## config.mk

```make
export PLATFORM = asap7
export DESIGN_NAME = ef_sms_tree8
export DESIGN_NICKNAME = d
export VERILOG_FILES = /design/src/rtl/ef_sms_pkg.sv /design/src/rtl/ef_sms_sb.sv /design/src/rtl/ef_sms_tree8.sv
export SDC_FILE = /design/constraint.sdc
export NUM_CORES = 1
export LEC_CHECK = 0
export BUFFER_PORTS_ARGS = -buffer_cell BUFx2_ASAP7_75t_R
export CORE_AREA = 1.5 1.5 7.8 8
export CORNER = BC
export CTS_CLUSTER_SIZE = 40
export DETAILED_ROUTE_END_ITERATION = 6
export DIE_AREA = 0 0 9.3 9.5
export HOLD_SLACK_MARGIN = 5.0
export PLACE_DENSITY_LB_ADDON = 0.12
export REMOVE_ABC_BUFFERS = 1
export SYNTH_ARGS = -nofsm -noshare
export SYNTH_HDL_FRONTEND = slang
export SYNTH_SLANG_ARGS = --single-unit
```

## constraint.sdc

```tcl
# times in ps, capacitances in fF
create_clock -name i_clk -period 175 [get_ports i_clk]
set_input_delay 43.75 -clock i_clk [delete_from_list [all_inputs] [get_ports i_clk]]
set_output_delay 43.75 -clock i_clk [all_outputs]
set_load 1 [all_outputs]
```

## src/rtl/ef_sms_pkg.sv

```systemverilog
// Shared types and constants for the ef_sms_tree8 mismatch-shaping selector.
// Optional feature macro used by the block: SMS_DITHER_EN.
package ef_sms_pkg;

  // Tree geometry: eight unit elements driven by seven switching blocks.
  localparam int N_ELEM = 8;
  localparam int N_SB   = 7;
  localparam int CODE_W = 4;

  // Largest legal element count; anything above is clipped to this.
  localparam logic [CODE_W-1:0] CODE_MAX = 4'd8;

  // Switching-block state: accumulated imbalance between its two halves.
  typedef logic signed [1:0] sb_state_t;

  localparam sb_state_t SB_ZERO = 2'sb00;
  localparam sb_state_t SB_POS  = 2'sb01;
  localparam sb_state_t SB_NEG  = 2'sb11;

  // Direction of the odd leftover element in one switching block.
  typedef enum logic [1:0] {
    STEP_NONE = 2'b00,  // even count, split evenly
    STEP_UP   = 2'b01,  // leftover goes to the top (higher-index) half
    STEP_DOWN = 2'b10   // leftover goes to the bottom half
  } sb_step_e;

  // State after applying one step; the encoding 2'b10 is never reached
  // normally and is steered back to zero.
  function automatic sb_state_t sb_apply(input sb_state_t st, input sb_step_e step);
    sb_state_t nxt;
    nxt = SB_ZERO;
    if (st == 2'sb10) begin
      nxt = SB_ZERO;
    end else begin
      case (step)
        STEP_UP:   nxt = (st == SB_NEG) ? SB_ZERO : SB_POS;
        STEP_DOWN: nxt = (st == SB_POS) ? SB_ZERO : SB_NEG;
        STEP_NONE: nxt = st;
        default:   nxt = SB_ZERO;
      endcase
    end
    return nxt;
  endfunction

  // Saturate an incoming code to the number of elements.
  function automatic logic [CODE_W-1:0] clip_code(input logic [CODE_W-1:0] code);
    logic [CODE_W-1:0] res;
    if (code > CODE_MAX) begin
      res = CODE_MAX;
    end else begin
      res = code;
    end
    return res;
  endfunction

endpackage

```

## src/rtl/ef_sms_sb.sv

```systemverilog
// One switching block of the mismatch-shaping tree: splits a count into a
// top and bottom half, steering an odd leftover so its own imbalance stays
// in {-1,0,+1}. With SMS_DITHER_EN the zero-state choice follows i_r.
module ef_sms_sb
  import ef_sms_pkg::*;
#(
  parameter int W = 4
) (
  input  logic         i_clk,
  input  logic         i_rst_b,
  input  logic         i_en,
  input  logic [W-1:0] i_c,
  input  logic         i_r,
  output logic [W-2:0] o_top,
  output logic [W-2:0] o_bot
);

  sb_state_t  st_q;
  sb_state_t  st_d;
  sb_step_e   step_s;
  sb_step_e   zero_step_s;
  logic       odd_s;
  logic [W-2:0] half_s;
  logic [W-2:0] half_up_s;

  assign odd_s     = i_c[0];
  assign half_s    = i_c[W-1:1];
  assign half_up_s = half_s + (W-1)'(1);

`ifdef SMS_DITHER_EN
  // Random tie-break at zero state breaks up idle tones.
  assign zero_step_s = i_r ? STEP_UP : STEP_DOWN;
`else
  // Deterministic tie-break: leftover goes to the top half.
  assign zero_step_s = STEP_UP;
  logic unused_r;
  assign unused_r = i_r;
`endif

  // Pick where the odd leftover goes based on the current imbalance.
  always_comb begin
    step_s = STEP_NONE;
    if (!odd_s) begin
      step_s = STEP_NONE;
    end else begin
      case (st_q)
        SB_POS:  step_s = STEP_DOWN;
        SB_NEG:  step_s = STEP_UP;
        SB_ZERO: step_s = zero_step_s;
        default: step_s = STEP_NONE;
      endcase
    end
  end

  // Split the count: the half receiving the leftover gets one more.
  always_comb begin
    o_top = half_s;
    o_bot = half_s;
    case (step_s)
      STEP_UP: begin
        o_top = half_up_s;
        o_bot = half_s;
      end
      STEP_DOWN: begin
        o_top = half_s;
        o_bot = half_up_s;
      end
      default: begin
        o_top = half_s;
        o_bot = half_s;
      end
    endcase
  end

  // Next imbalance, held when the update enable is low.
  always_comb begin
    st_d = st_q;
    if (i_en) begin
      st_d = sb_apply(st_q, step_s);
    end else begin
      st_d = st_q;
    end
  end

  // Imbalance state register.
  always_ff @(posedge i_clk or negedge i_rst_b) begin
    if (!i_rst_b) begin
      st_q <= SB_ZERO;
    end else begin
      st_q <= st_d;
    end
  end

endmodule

```

## src/rtl/ef_sms_tree8.sv

```systemverilog
// Mismatch-shaping element selector for an 8-element DAC segment: a
// three-layer binary tree of switching blocks turns a count 0..8 into eight
// registered element enables with first-order shaped mismatch error.
// Optional feature macro: SMS_DITHER_EN (random zero-state tie-break).
module ef_sms_tree8
  import ef_sms_pkg::*;
(
  input  logic              i_clk,
  input  logic              i_rst_b,
  input  logic              i_en,
  input  logic [CODE_W-1:0] i_code,
  input  logic [N_SB:0]     i_r,
  output logic [N_ELEM-1:0] o_elem,
  output logic              o_clip
);

  logic [CODE_W-1:0] code_c_s;
  logic              over_s;
  logic [2:0]        sb0_top_s;
  logic [2:0]        sb0_bot_s;
  logic [1:0]        sb1_top_s;
  logic [1:0]        sb1_bot_s;
  logic [1:0]        sb2_top_s;
  logic [1:0]        sb2_bot_s;
  logic [N_ELEM-1:0] tree_elem_s;

  logic [N_ELEM-1:0] elem_q;
  logic [N_ELEM-1:0] elem_d;
  logic              clip_q;
  logic              clip_d;

  // The LFSR provides eight bits but only seven blocks consume one.
  logic unused_r7;
  assign unused_r7 = i_r[N_SB];

  assign over_s   = (i_code > CODE_MAX);
  assign code_c_s = clip_code(i_code);

  // Layer 0: whole code split into upper and lower nibble of elements.
  ef_sms_sb #(.W(4)) u_sb0 (
    .i_clk(i_clk), .i_rst_b(i_rst_b), .i_en(i_en),
    .i_c(code_c_s), .i_r(i_r[0]),
    .o_top(sb0_top_s), .o_bot(sb0_bot_s)
  );

  // Layer 1: each nibble split into element pairs.
  ef_sms_sb #(.W(3)) u_sb1 (
    .i_clk(i_clk), .i_rst_b(i_rst_b), .i_en(i_en),
    .i_c(sb0_top_s), .i_r(i_r[1]),
    .o_top(sb1_top_s), .o_bot(sb1_bot_s)
  );

  ef_sms_sb #(.W(3)) u_sb2 (
    .i_clk(i_clk), .i_rst_b(i_rst_b), .i_en(i_en),
    .i_c(sb0_bot_s), .i_r(i_r[2]),
    .o_top(sb2_top_s), .o_bot(sb2_bot_s)
  );

  // Layer 2: each pair split into single elements.
  ef_sms_sb #(.W(2)) u_sb3 (
    .i_clk(i_clk), .i_rst_b(i_rst_b), .i_en(i_en),
    .i_c(sb1_top_s), .i_r(i_r[3]),
    .o_top(tree_elem_s[7:7]), .o_bot(tree_elem_s[6:6])
  );

  ef_sms_sb #(.W(2)) u_sb4 (
    .i_clk(i_clk), .i_rst_b(i_rst_b), .i_en(i_en),
    .i_c(sb1_bot_s), .i_r(i_r[4]),
    .o_top(tree_elem_s[5:5]), .o_bot(tree_elem_s[4:4])
  );

  ef_sms_sb #(.W(2)) u_sb5 (
    .i_clk(i_clk), .i_rst_b(i_rst_b), .i_en(i_en),
    .i_c(sb2_top_s), .i_r(i_r[5]),
    .o_top(tree_elem_s[3:3]), .o_bot(tree_elem_s[2:2])
  );

  ef_sms_sb #(.W(2)) u_sb6 (
    .i_clk(i_clk), .i_rst_b(i_rst_b), .i_en(i_en),
    .i_c(sb2_bot_s), .i_r(i_r[6]),
    .o_top(tree_elem_s[1:1]), .o_bot(tree_elem_s[0:0])
  );

  // Next output and sticky clip flag; everything holds while disabled.
  always_comb begin
    elem_d = elem_q;
    clip_d = clip_q;
    if (i_en) begin
      elem_d = tree_elem_s;
      clip_d = clip_q | over_s;
    end else begin
      elem_d = elem_q;
      clip_d = clip_q;
    end
  end

  // Output and clip registers.
  always_ff @(posedge i_clk or negedge i_rst_b) begin
    if (!i_rst_b) begin
      elem_q <= 8'h00;
      clip_q <= 1'b0;
    end else begin
      elem_q <= elem_d;
      clip_q <= clip_d;
    end
  end

  assign o_elem = elem_q;
  assign o_clip = clip_q;

endmodule

```

; ---- After elaboration in Yosys (flattened, before gate mapping)
; Index checks and enable logic that the tools add are counted.
[word_totals]
ff_bits = 23
output_inout_bits = 9
word_cells = 159
[classes]
add_sub_neg = 7
order_cmp = 1
n_eq_ne = 56
n_mux = 57
bitwise_logic = 1
n_reduce_logical = 28
[op_table]
columns = operator, n
row1 = equality test 2 bit (second input constant), 28
row2 = 2-to-1 mux 2 bit, 25
row3 = equality test 2 x 1 -> 1 bit (second input constant), 21
row4 = case mux 2 bit (3 select lines), 7
row5 = zero test 2 bit, 14
row6 = case mux 2 bit (2 select lines), 7
row7 = 2-to-1 mux 1 bit, 15
row8 = != test 2 x 1 -> 1 bit (second input constant), 7
row9 = AND reduction 2 bit, 7
row10 = OR reduction 2 bit, 7
row11 = 2-to-1 mux 3 bit, 2
row12 = adder 1 bit (second input constant), 4
row13 = adder 2 x 1 -> 2 bit (second input constant), 2
row14 = > comparator 4 bit (second input constant), 1
row15 = 2-to-1 mux 4 bit, 1
row16 = adder 3 x 1 -> 3 bit (second input constant), 1
row17 = OR 1 bit, 1

; ---- Longest topological paths before layout
; Gate-level depths: netlist (run 1).
[depth]
ltp_word = 13
mapped_depth = 7

; ---- By module
; Synthesis (run 1) repeated with hierarchy kept, for this count alone.
[unflattened]
cells_unflattened = 123
area_unflattened_um2 = 17.598
[modules_own_cells]
columns = module, n_inst, cells_per_inst, area_per_inst_um2, seq_area_each_um2
row1 = ef_sms_tree8, 1, 44, 6.255, 3.412
row2 = ef_sms_sb (u_sb3 ...), 4, 9, 1.385, 0.379
row3 = ef_sms_sb (u_sb1 ...), 2, 13, 1.750, 0.379
row4 = ef_sms_sb (u_sb0), 1, 17, 2.304, 0.379

; ---- Least setup slack after synthesis (run 1)
; No wires, ideal clock.
[synth_timing]
kind = input to register
start = input i_code[0]
end = register u_sb4.st_q[0]
setup_ps = 15.4
arrival_time_ps = 171.0
required_ps = 159.6
setup_slack_ps = -11.3
stages = 7
path_cell_list = BUFx6f -> NAND2x2 -> OR3x1 -> AOI21x1 -> XNOR2x2 -> NOR2x2 -> XNOR2x1
[synth_via]
elab_chain_cells = 12
word_cells_on_any_way = 18
[synth_rtl]
columns = element, line
row1 = start: declaration, ef_sms_tree8.sv:11  ; input logic [CODE_W-1:0] i_code,
row2 = > comparator 4 bit, ef_sms_pkg.sv:48  ; if (code > CODE_MAX) begin
row3 = 2-to-1 mux 4 bit *, ef_sms_pkg.sv:48
row4 = branches (longest 2 deep; another with adder 3 x 1 -> 3 bit), -
row5 = 2-to-1 mux 3 bit *, ef_sms_sb.sv:59  ; case (step_s)
row6 = 2-to-1 mux 2 bit, ef_sms_sb.sv:43  ; if (!odd_s) begin
row7 = equality test 2 bit, ef_sms_sb.sv:59
row8 = 2-to-1 mux 2 bit *, ef_sms_sb.sv:59
row9 = 2-to-1 mux 2 bit *, ef_sms_sb.sv:43
row10 = equality test 2 bit (tied with other cells), ef_sms_pkg.sv:35  ; case (step)
row11 = case mux 2 bit (3 select lines) or != test 2 x 1 -> 1 bit (tied branches), -
row12 = 2-to-1 mux 2 bit or AND reduction 2 bit (tied branches), -
row13 = end signal: assignment, ef_sms_sb.sv:90  ; st_q <= st_d;
row14 = end: declaration, ef_sms_sb.sv:18  ; sb_state_t st_q;
; Every way passes the cells marked *.
; A chain may end at the register's enable or synchronous reset.

; ---- Worst setup path after layout (run 1)
[layout_timing]
start = register u_sb0.st_q[0]
end = register u_sb4.st_q[0]
[layout_via]
elab_chain_cells = 13
word_cells_on_any_way = 20
[layout_rtl]
columns = element, line
row1 = start: declaration, ef_sms_sb.sv:18
row2 = start signal: assignment, ef_sms_sb.sv:90
row3 = equality test 2 bit or zero test 2 bit (tied branches), ef_sms_sb.sv:46  ; case (st_q)
row4 = OR reduction 2 bit (no source line), -
row5 = case mux 2 bit (2 select lines) *, ef_sms_sb.sv:46
row6 = 2-to-1 mux 2 bit *, ef_sms_sb.sv:43
row7 = equality test 2 x 1 -> 1 bit *, ef_sms_sb.sv:59
row8 = 2-to-1 mux 3 bit *, ef_sms_sb.sv:59
row9 = 2-to-1 mux 2 bit, ef_sms_sb.sv:43
row10 = equality test 2 bit, ef_sms_sb.sv:59
row11 = 2-to-1 mux 2 bit *, ef_sms_sb.sv:59
row12 = 2-to-1 mux 2 bit *, ef_sms_sb.sv:43
row13 = equality test 2 bit (tied with other cells), ef_sms_pkg.sv:35
row14 = case mux 2 bit (3 select lines) or != test 2 x 1 -> 1 bit (tied branches), -
row15 = 2-to-1 mux 2 bit or AND reduction 2 bit (tied branches), -
; Mark *: on every way between the ends. The rest lies on a longest branch, timed or not.

==> flow_summary.yaml, run 1 <==
route:
  wire_per_inst_um: 1.23
  dr.first_iter.drc_count: 9
  via_per_inst: 5.01
  vias: 982
  ant_nets: 0
  drc_errors: 0
  routed_wl_um: 242
  dr.pass1.iters: 2
floorplan:
  die_width_um: 9.30
  io_pins: 24
  dieHeight_um: 9.50
  initial_core_util_pct: 39.3
  rows: 23
  core_um2: 38.9
  die_area_um2: 88.4
clock_tree:
  cts_root_buf: "BUFx2"
  clkLatencyLatePin_ps: 32
  cts_tree: "done"
  clk_pin_slew_worst_paths_ps: 20
  htreeDepth: 1
  cts_buffers: 3
  cts.sinks: 16
  cts_buffer_depth: 2
place:
  port_buffers: 15
  place_area_um2: 19.0
  place_congestion: 0.482
  hpwl_um: 197
worst_setup_path:
  cp.required_ps: 194
  cp_slowest_cell: "DFFASRHQNx1"
  arrival_ps: 203
  end_kind: "flip-flop"
  crit_chain: "BUFx6f, AND2x4, XNOR2x2, NOR3x1, XNOR2x2, NOR2x2, XNOR2x1"
  crit_type: "flip-flop to flip-flop"
  worstPathMaxFanout: 4
  crit_start: "u_sb0.st_q[0]"
  slowest_delay_ps: 45
  r2r-start: "u_sb0.st_q[0]"
  r2r_slack_ps: -9
  start_kind: "flip-flop"
  cpMostUsedCell: "XNOR2x2"
pwr:
  ir_worst_vdd_mv: 6.67
  p_per_area_nw_per_um2: 32300
  seq_power_share_pct: 37.5
  power_frac_comb_pct: 52.1
  p_leak_nw: 10.6
  switching_share_pct: 34.0
  p_int_mw: 0.419
  p_sw_mw: 0.216
  pwr-share-clk_pct: 10.4
layout:
  register_area_um2: 6.07
  layout-drive-gt1-share_pct: 44.0
  multiInputGateArea_um2: 7.63
  n_fill_cell: 226
  syn_to_final_growth_pct: 28.7
  layout_common_cells: "INVx1, BUFx2, DFFASRHQNx1, TIEHIx1, AO21x1"
  layout.nets: 167
  antenna_cells: 0
  fin_util_pct: 50.6
  fin_area_um2: 19.7
outcome:
  status: "finished with violations"
  failed_checks: "negative setup slack"
sta:
  max_freq_mhz: 5420
  period_share_pct: 105
  grt_setup_unrepaired: "yes"
  period_needed_ps: 184
  drv_slew: 0
  finalSetupViolCount: 12
  slew_headroom_pct: 83.1
  worst_slew_pin_slew_ps: 54.1
  report.final.hold_viol_count: 0
  fin_skew_ps: 2.22
  setup_slack_ps: -9.38
  fin_tns_setup_ps: -37.1
global_routing:
  grt_pass1_wl_um: 416
  grt_pass1_vias: 967
  grtUsageTotal_pct: 3.70
  grt_max_degree: 17
  grt_overflow: 0
synth:
  ys_seq_elements: 16
  ys_seq_area_share_pct: 39.7
  ys_warn_count: 1
  syn-instance-count: 106
  synth_area_um2: 15.3
  ys_types: 27
  postSynthAreaPerCell_um2: 0.144
hold_path:
  hold_class: "input pin to async pin"
flow_run:
  max_cap_viol_count: 0
==> metal layers <==
metal | wire, um | up-vias | part of all wire (%) | GRT usage [%]
M7 | 0 | - | 0 | 0
M6 | 0 | 0 | 0 | 0
M5 | 10 | 0 | 4.1 | 2.03
M4 | 14 | 8 | 5.8 | 1.14
M3 | 113 | 36 | 47 | 6.99
M2 | 104 | 540 | 43 | 7.98
M1 | - | 398 | - | -
==> worst max-delay path: cells and delay by family, from the launching register on <==
kind                   cells  cell delay (ps)
XOR/XNOR                   3               74
flip-flops                 1               45
AND/OR/NAND/NOR            3               35
buffers and inverters      1               16
==> worst paths after layout <==
kind | to | cells after the start
worst max-delay path | u_sb4.st_q[0] | 7
min in group i_clk | o_elem[6] | 2
max in group asynchronous | u_sb1.st_q[0] | 1
worst max register to register | u_sb4.st_q[0] | 7
worst min register to register | u_sb4.st_q[0] | 1
worst min-delay path | o_elem[2] | 1
==> through the flow <==
step / hold slack, ps / total power, mW / setup WS (ps) / cells
after floorplan: 26.8 / 0.467 / -22.0 / 116
after global placement: 41.1 / 0.545 / -15.5 / 190
after detailed placement: 41.6 / 0.550 / -16.1 / 190
after CTS: 14.9 / 0.634 / -10.3 / 195
after global routing: 13.8 / 0.659 / -11.2 / 196
final: 15.0 / 0.634 / -9.38 / 196
==> logic make-up (layout without fill, tap and decap cells) <==
family / after synthesis / after routing / synth area share, %
buffers and inverters: 26 / 55 / 10.2
DFF: 16 / 16 / 39.7
and+or+nand+nor: 19 / 19 / 13.5
AOI/OAI and AO/OA: 24 / 24 / 16.2
other: 1 / 16 / 0.286
xor gates and xnor gates: 12 / 12 / 13.3
adders and majority gates: 8 / 8 / 6.87
==> area by class of cell <==
class	count	share of cell area (%)
timing repair buffer	31	13.9
clock buffer	3	1.11
tap	46	6.82
multi-input combinational	63	38.8
tie	16	3.56
sequential	16	30.8
inverter	21	5.04
==> flip-flops by register name (all words and copies together) (netlist names) <==
name	count
u_sb0.st_q	1
u_sb5.st_q	1
u_sb3.st_q	1
u_sb6.st_q	1
u_sb2.st_q	1
o_clip	1
u_sb4.st_q	1
o_elem	8
u_sb1.st_q	1
==> cells in the mapped netlist <==
master | n | share of area (%)
AND4x1 | 1 | 0.67
INVx2 | 3 | 1.1
NOR2x1 | 1 | 0.57
AND2x4 | 2 | 1.9
INVx1 | 18 | 5.2
NOR2x2 | 1 | 0.95
AOI21x1 | 1 | 0.76
OR3x1 | 4 | 2.3
AND3x1 | 2 | 1.1
BUFx2 | 1 | 0.48
NAND2x1 | 1 | 0.57
NAND2x2 | 1 | 0.95
AO21x1 | 14 | 8.0
MAJx2 | 8 | 6.9
OA22x2 | 4 | 3.8
TIEHIx1 | 1 | 0.29
DFFASRHQNx1 | 16 | 40
BUFx6f | 3 | 2.9
AND2x2 | 4 | 2.3
XOR2x1 | 1 | 1.1
OA21x2 | 2 | 1.3
NOR3x1 | 2 | 2.1
XNOR2x2 | 5 | 5.2
OAI21x1 | 2 | 1.5
XNOR2x1 | 6 | 6.9
OA211x2 | 1 | 0.76
BUFx3 | 1 | 0.57
==> power by group through the flow <==
stage          Clock (mW)  Sequential [mW]  Combinational (mW)
2_1_floorplan           0            0.250               0.217
3_3_place_gp            0            0.242               0.303
4_1_cts            0.0685            0.239               0.327
3_5_place_dp            0            0.243               0.307
5_1_grt            0.0728            0.241               0.346
6_report           0.0662            0.238               0.330
==> timing repair <==
| item | CTS | global route |
|---|---|---|
| hold buffers | 0 | 0 |
| cloned | 0 | 0 |
| setup buffers | 2 | 1 |
| resized for setup | 4 | 1 |
| endpoints found under the setup margin | 12 | 12 |
| pin swaps | 9 | 5 |
Power figures use the tool's default switching activity.
==> run 2, diff against run 1 <==
- CORE_AREA: 1.5 1.5 7.8 8 -> 1.5 1.5 7.2 7.4
- DIE_AREA: 0 0 9.3 9.5 -> 0 0 8.7 8.9
- SKIP_LAST_GASP: default -> 1
- SLEW_MARGIN: default -> 25
==> flow_summary.yaml, run 2 (synthesis results as in run 1) <==
outcome:
  status: "finished with violations"
  failed_checks: "negative setup slack"
place:
  pre_cts_ws_ps: -18.1
  port_buffers: 15
  hpwl_um: 203
  place_area_um2: 19.0
  place_congestion: 0.490
pwr:
  p_int_mw: 0.414
  switching_share_pct: 34.0
  p_sw_mw: 0.213
  seq_power_share_pct: 38.0
  power_frac_comb_pct: 51.9
  ir_worst_vdd_mv: 13.8
  pwr-share-clk_pct: 10.2
  power.total_mw: 0.627
  p_leak_nw: 10.5
  p_per_area_nw_per_um2: 32200
worst_setup_path:
  end_kind: "flip-flop"
  crit_family: "XOR/XNOR gates"
  worstPathMaxFanout: 4
  cp.required_ps: 193
  cp_num_buf_inv: 1
  slowest_delay_ps: 44
  crit_chain: "BUFx6f, AND2x4, XNOR2x2, NOR3x1, XNOR2x2, NOR2x2, XNOR2x1"
  start_kind: "flip-flop"
  cp_slowest_cell: "DFFASRHQNx1"
  cpMostUsedCell: "XNOR2x2"
  crit_type: "flip-flop to flip-flop"
  arrival_ps: 203
layout:
  largest_register_ffs: 8
  n_fill_cell: 196
  antenna_cells: 0
  layout_common_cells: "INVx1, BUFx2, DFFASRHQNx1, TIEHIx1"
  fin_util_pct: 60.6
  layout.nets: 167
  layout-drive-gt1-share_pct: 44.0
  register_area_um2: 6.07
  multiInputGateArea_um2: 7.63
  fin_area_um2: 19.5
  syn_to_final_growth_pct: 27.6
floorplan:
  die_area_um2: 77.4
  rows: 21
  die_width_um: 8.70
  io_pins: 24
  core_um2: 32.1
  dieHeight_um: 8.90
  initial_core_util_pct: 47.5
route:
  dr.first_iter.drc_count: 11
  wl_m4_um: 14
  drc_errors: 0
  routed_wl_um: 251
  dr.pass1.iters: 2
  wl_m2_um: 96
  via_per_inst: 5.20
  wire_per_inst_um: 1.31
  ant_nets: 0
  wl_m3_um: 129
  vias: 998
clock_tree:
  cts_buffer_depth: 2
  cts_buffers: 3
  holdBufCountCts: 0
  cts.sinks: 16
  htreeDepth: 1
  clk_pin_slew_worst_paths_ps: 19
  cts_root_buf: "BUFx2"
  clkLatencyLatePin_ps: 31
  cts_tree: "done"
sta:
  period_needed_ps: 186
  finalSetupViolCount: 11
  whs_ps: 16.3
  report.final.hold_viol_count: 0
  max_freq_mhz: 5390
  period_share_pct: 106
  setup_slack_ps: -10.6
  worst_slew_pin_slew_ps: 51.8
  grt_setup_unrepaired: "yes"
  slew_headroom_pct: 83.8
  drv_slew: 0
  fin_skew_ps: 2.13
hold_path:
  hold_class: "input pin to async pin"
global_routing:
  grt_max_degree: 17
  grt_pass1_vias: 1025
  grt_pass1_wl_um: 450
  grtUsageTotal_pct: 4.38
  grt_overflow: 0
flow_run:
  max_cap_viol_count: 0
[run 2: changes by cell type in the layout (fill, tap and decap cells not counted)]
cell / change
BUFx3: +1
BUFx6f: -1
[run 2: per-stage QoR]
| stage | cells | setup TNS (ps) |
|---|---|---|
| floorplan | 116 | -85.7 |
| global placement | 187 | -151 |
| detailed placement | 187 | -167 |
| CTS | 192 | -45.0 |
| global route | 192 | -87.3 |
| finish | 192 | -43.1 |
[run 2: final cells by class]
type	count	share of cell area (%)
clock buffer	3	1.12
tie	16	3.59
multi-input combinational	63	39.1
sequential	16	31.1
tap	42	6.28
inverter	21	5.09
timing repair buffer	31	13.7
[run 2: final timing paths]
path                          startpoint  slack, ps  cells after the start             to
max                        u_sb0.st_q[0]        -11                      7  u_sb4.st_q[0]
min                              i_rst_b         16                      1      o_elem[7]
max reg2reg                u_sb0.st_q[0]        -11                      7  u_sb4.st_q[0]
min reg2reg                u_sb3.st_q[0]         41                      1  u_sb3.st_q[0]
max in group asynchronous        i_rst_b        148                      1  u_sb0.st_q[0]
min in group i_clk                  i_en         38                      2      o_elem[7]
[run 2: metal layers]
metal	part of all wire, %	global-route usage, %
M2	38	8.78
M7	0	0
M3	51	9.03
M6	0	0
M5	4.4	2.00
M4	5.6	1.51
[run 2: power by group through the flow]
stage                     logic, mW  clock network (mW)  registers [mW]
final                         0.325              0.0637           0.238
after global placement        0.303                   0           0.242
after global routing          0.341              0.0696           0.241
after floorplan               0.217                   0           0.250
after CTS                     0.328              0.0654           0.239
after detailed placement      0.308                   0           0.243
[run 2: timing repair]
item	in CTS	in global routing
setup endpoints to repair	12	12
pin swaps	8	4
resized for setup	4	0
gates cloned	0	0
setup buffers	2	0
==> run 3, diff against run 2 <==
- CAP_MARGIN: default -> 20
- SKIP_CTS_REPAIR_TIMING: default -> 1
==> flow_summary.yaml, run 3 (synthesis results as in run 1) <==
sta:
  worst_slew_pin_slew_ps: 51.4
  period_share_pct: 107
  setup_slack_ps: -11.6
  finalSetupViolCount: 12
  fin_skew_ps: 2.31
  report.final.hold_viol_count: 0
  whs_ps: 16.0
  grt_setup_unrepaired: "yes"
  period_needed_ps: 187
  slew_headroom_pct: 83.9
  drv_slew: 0
  max_freq_mhz: 5360
worst_setup_path:
  start_kind: "flip-flop"
  end_kind: "flip-flop"
  crit_chain: "BUFx6f, AND2x4, XNOR2x2, NOR3x1, XNOR2x2, NOR2x2, XNOR2x1"
  slowest_delay_ps: 44
  cp.required_ps: 193
  crit_type: "flip-flop to flip-flop"
  cpMostUsedCell: "XNOR2x2"
  arrival_ps: 204
  cp_slowest_cell: "DFFASRHQNx1"
  worstPathMaxFanout: 6
pwr:
  power.total_mw: 0.615
  p_leak_nw: 10.3
  ir_worst_vdd_mv: 13.5
  p_per_area_nw_per_um2: 31900
global_routing:
  grtUsageTotal_pct: 4.33
  grt_overflow: 0
  grt_pass1_vias: 1020
  grt_max_degree: 17
  grt_pass1_wl_um: 445
layout:
  antenna_cells: 0
  syn_to_final_growth_pct: 26.3
  layout_common_cells: "INVx1, BUFx2, DFFASRHQNx1, TIEHIx1, AO21x1"
  layout-drive-gt1-share_pct: 43.0
  largest_register_ffs: 8
  layout.nets: 166
floorplan:
  die_area_um2: 77.4
  io_pins: 24
  core_um2: 32.1
  dieHeight_um: 8.90
  rows: 21
  die_width_um: 8.70
  initial_core_util_pct: 47.5
hold_path:
  hold_class: "input pin to async pin"
outcome:
  failed_checks: "negative setup slack"
  status: "finished with violations"
route:
  wire_per_inst_um: 1.29
  dr.first_iter.drc_count: 5
  vias: 995
  drc_errors: 0
  routed_wl_um: 247
  dr.pass1.iters: 3
  via_per_inst: 5.21
  ant_nets: 0
clock_tree:
  clk_pin_slew_worst_paths_ps: 20
  cts_tree: "done"
  clkLatencyLatePin_ps: 31
  cts_buffers: 3
  htreeDepth: 1
  cts_root_buf: "BUFx2"
  cts_buffer_depth: 2
  cts.sinks: 16
flow_run:
  max_cap_viol_count: 0
place:
  hpwl_um: 203
  place_congestion: 0.490
  port_buffers: 15
run 3: through the flow:
step / cells / cell area [um^2] / utilization (%) / setup slack, ps / setup TNS [ps]
2_1_floorplan: 116 / 15.3 / - / -22.0 / -85.7
3_3_place_gp: 187 / 19.0 / 59.1 / -16.7 / -151
3_5_place_dp: 187 / 19.0 / 59.1 / -18.1 / -167
5_1_grt: 191 / 19.3 / 60.0 / -15.0 / -93.7
4_1_cts: 190 / 19.2 / 59.8 / -12.4 / -58.5
6_report: 191 / 19.3 / 60.0 / -11.6 / -48.6
run 3: final timing paths:
kind,startpoint,slack (ps),end,cells after the start
max,u_sb0.st_q[0],-12,u_sb4.st_q[0],7
min,i_rst_b,16,o_elem[7],1
max reg2reg,u_sb0.st_q[0],-12,u_sb4.st_q[0],7
min reg2reg,u_sb6.st_q[0],41,u_sb6.st_q[0],1
max in group asynchronous,i_rst_b,149,u_sb2.st_q[0],1
min in group i_clk,i_en,38,o_elem[7],2
run 3: metal layers:
layer / global-route usage (%) / up-vias / routed length, um
M5: 2.00 / 0 / 11
M2: 8.69 / 556 / 94
M7: 0 / - / 0
M1: - / 397 / -
M3: 8.87 / 33 / 125
M4: 1.51 / 9 / 15
M6: 0 / 0 / 0
run 3: worst max-delay path, delay by kind of cell, from the launching register on:
family / cells / cell delay, ps
XOR/XNOR: 3 / 74
buffers and inverters: 1 / 16
AND/OR/NAND/NOR: 3 / 36
flip-flops: 1 / 44
run 3: where the power goes:
group          internal, mW  total [mW]  switching, mW
sequential            0.201       0.238         0.0370
clock                0.0234      0.0644         0.0410
combinational         0.181       0.313          0.132
run 3: area by class of cell:
type	instances	area (um^2)
Clock buffer	3	0.219
Tap cell	42	1.22
Tie cell	16	0.700
Fill cell	200	12.8
Timing Repair Buffer	30	2.52
Inverter	21	0.962
Multi-Input combinational cell	63	7.61
Sequential cell	16	6.07
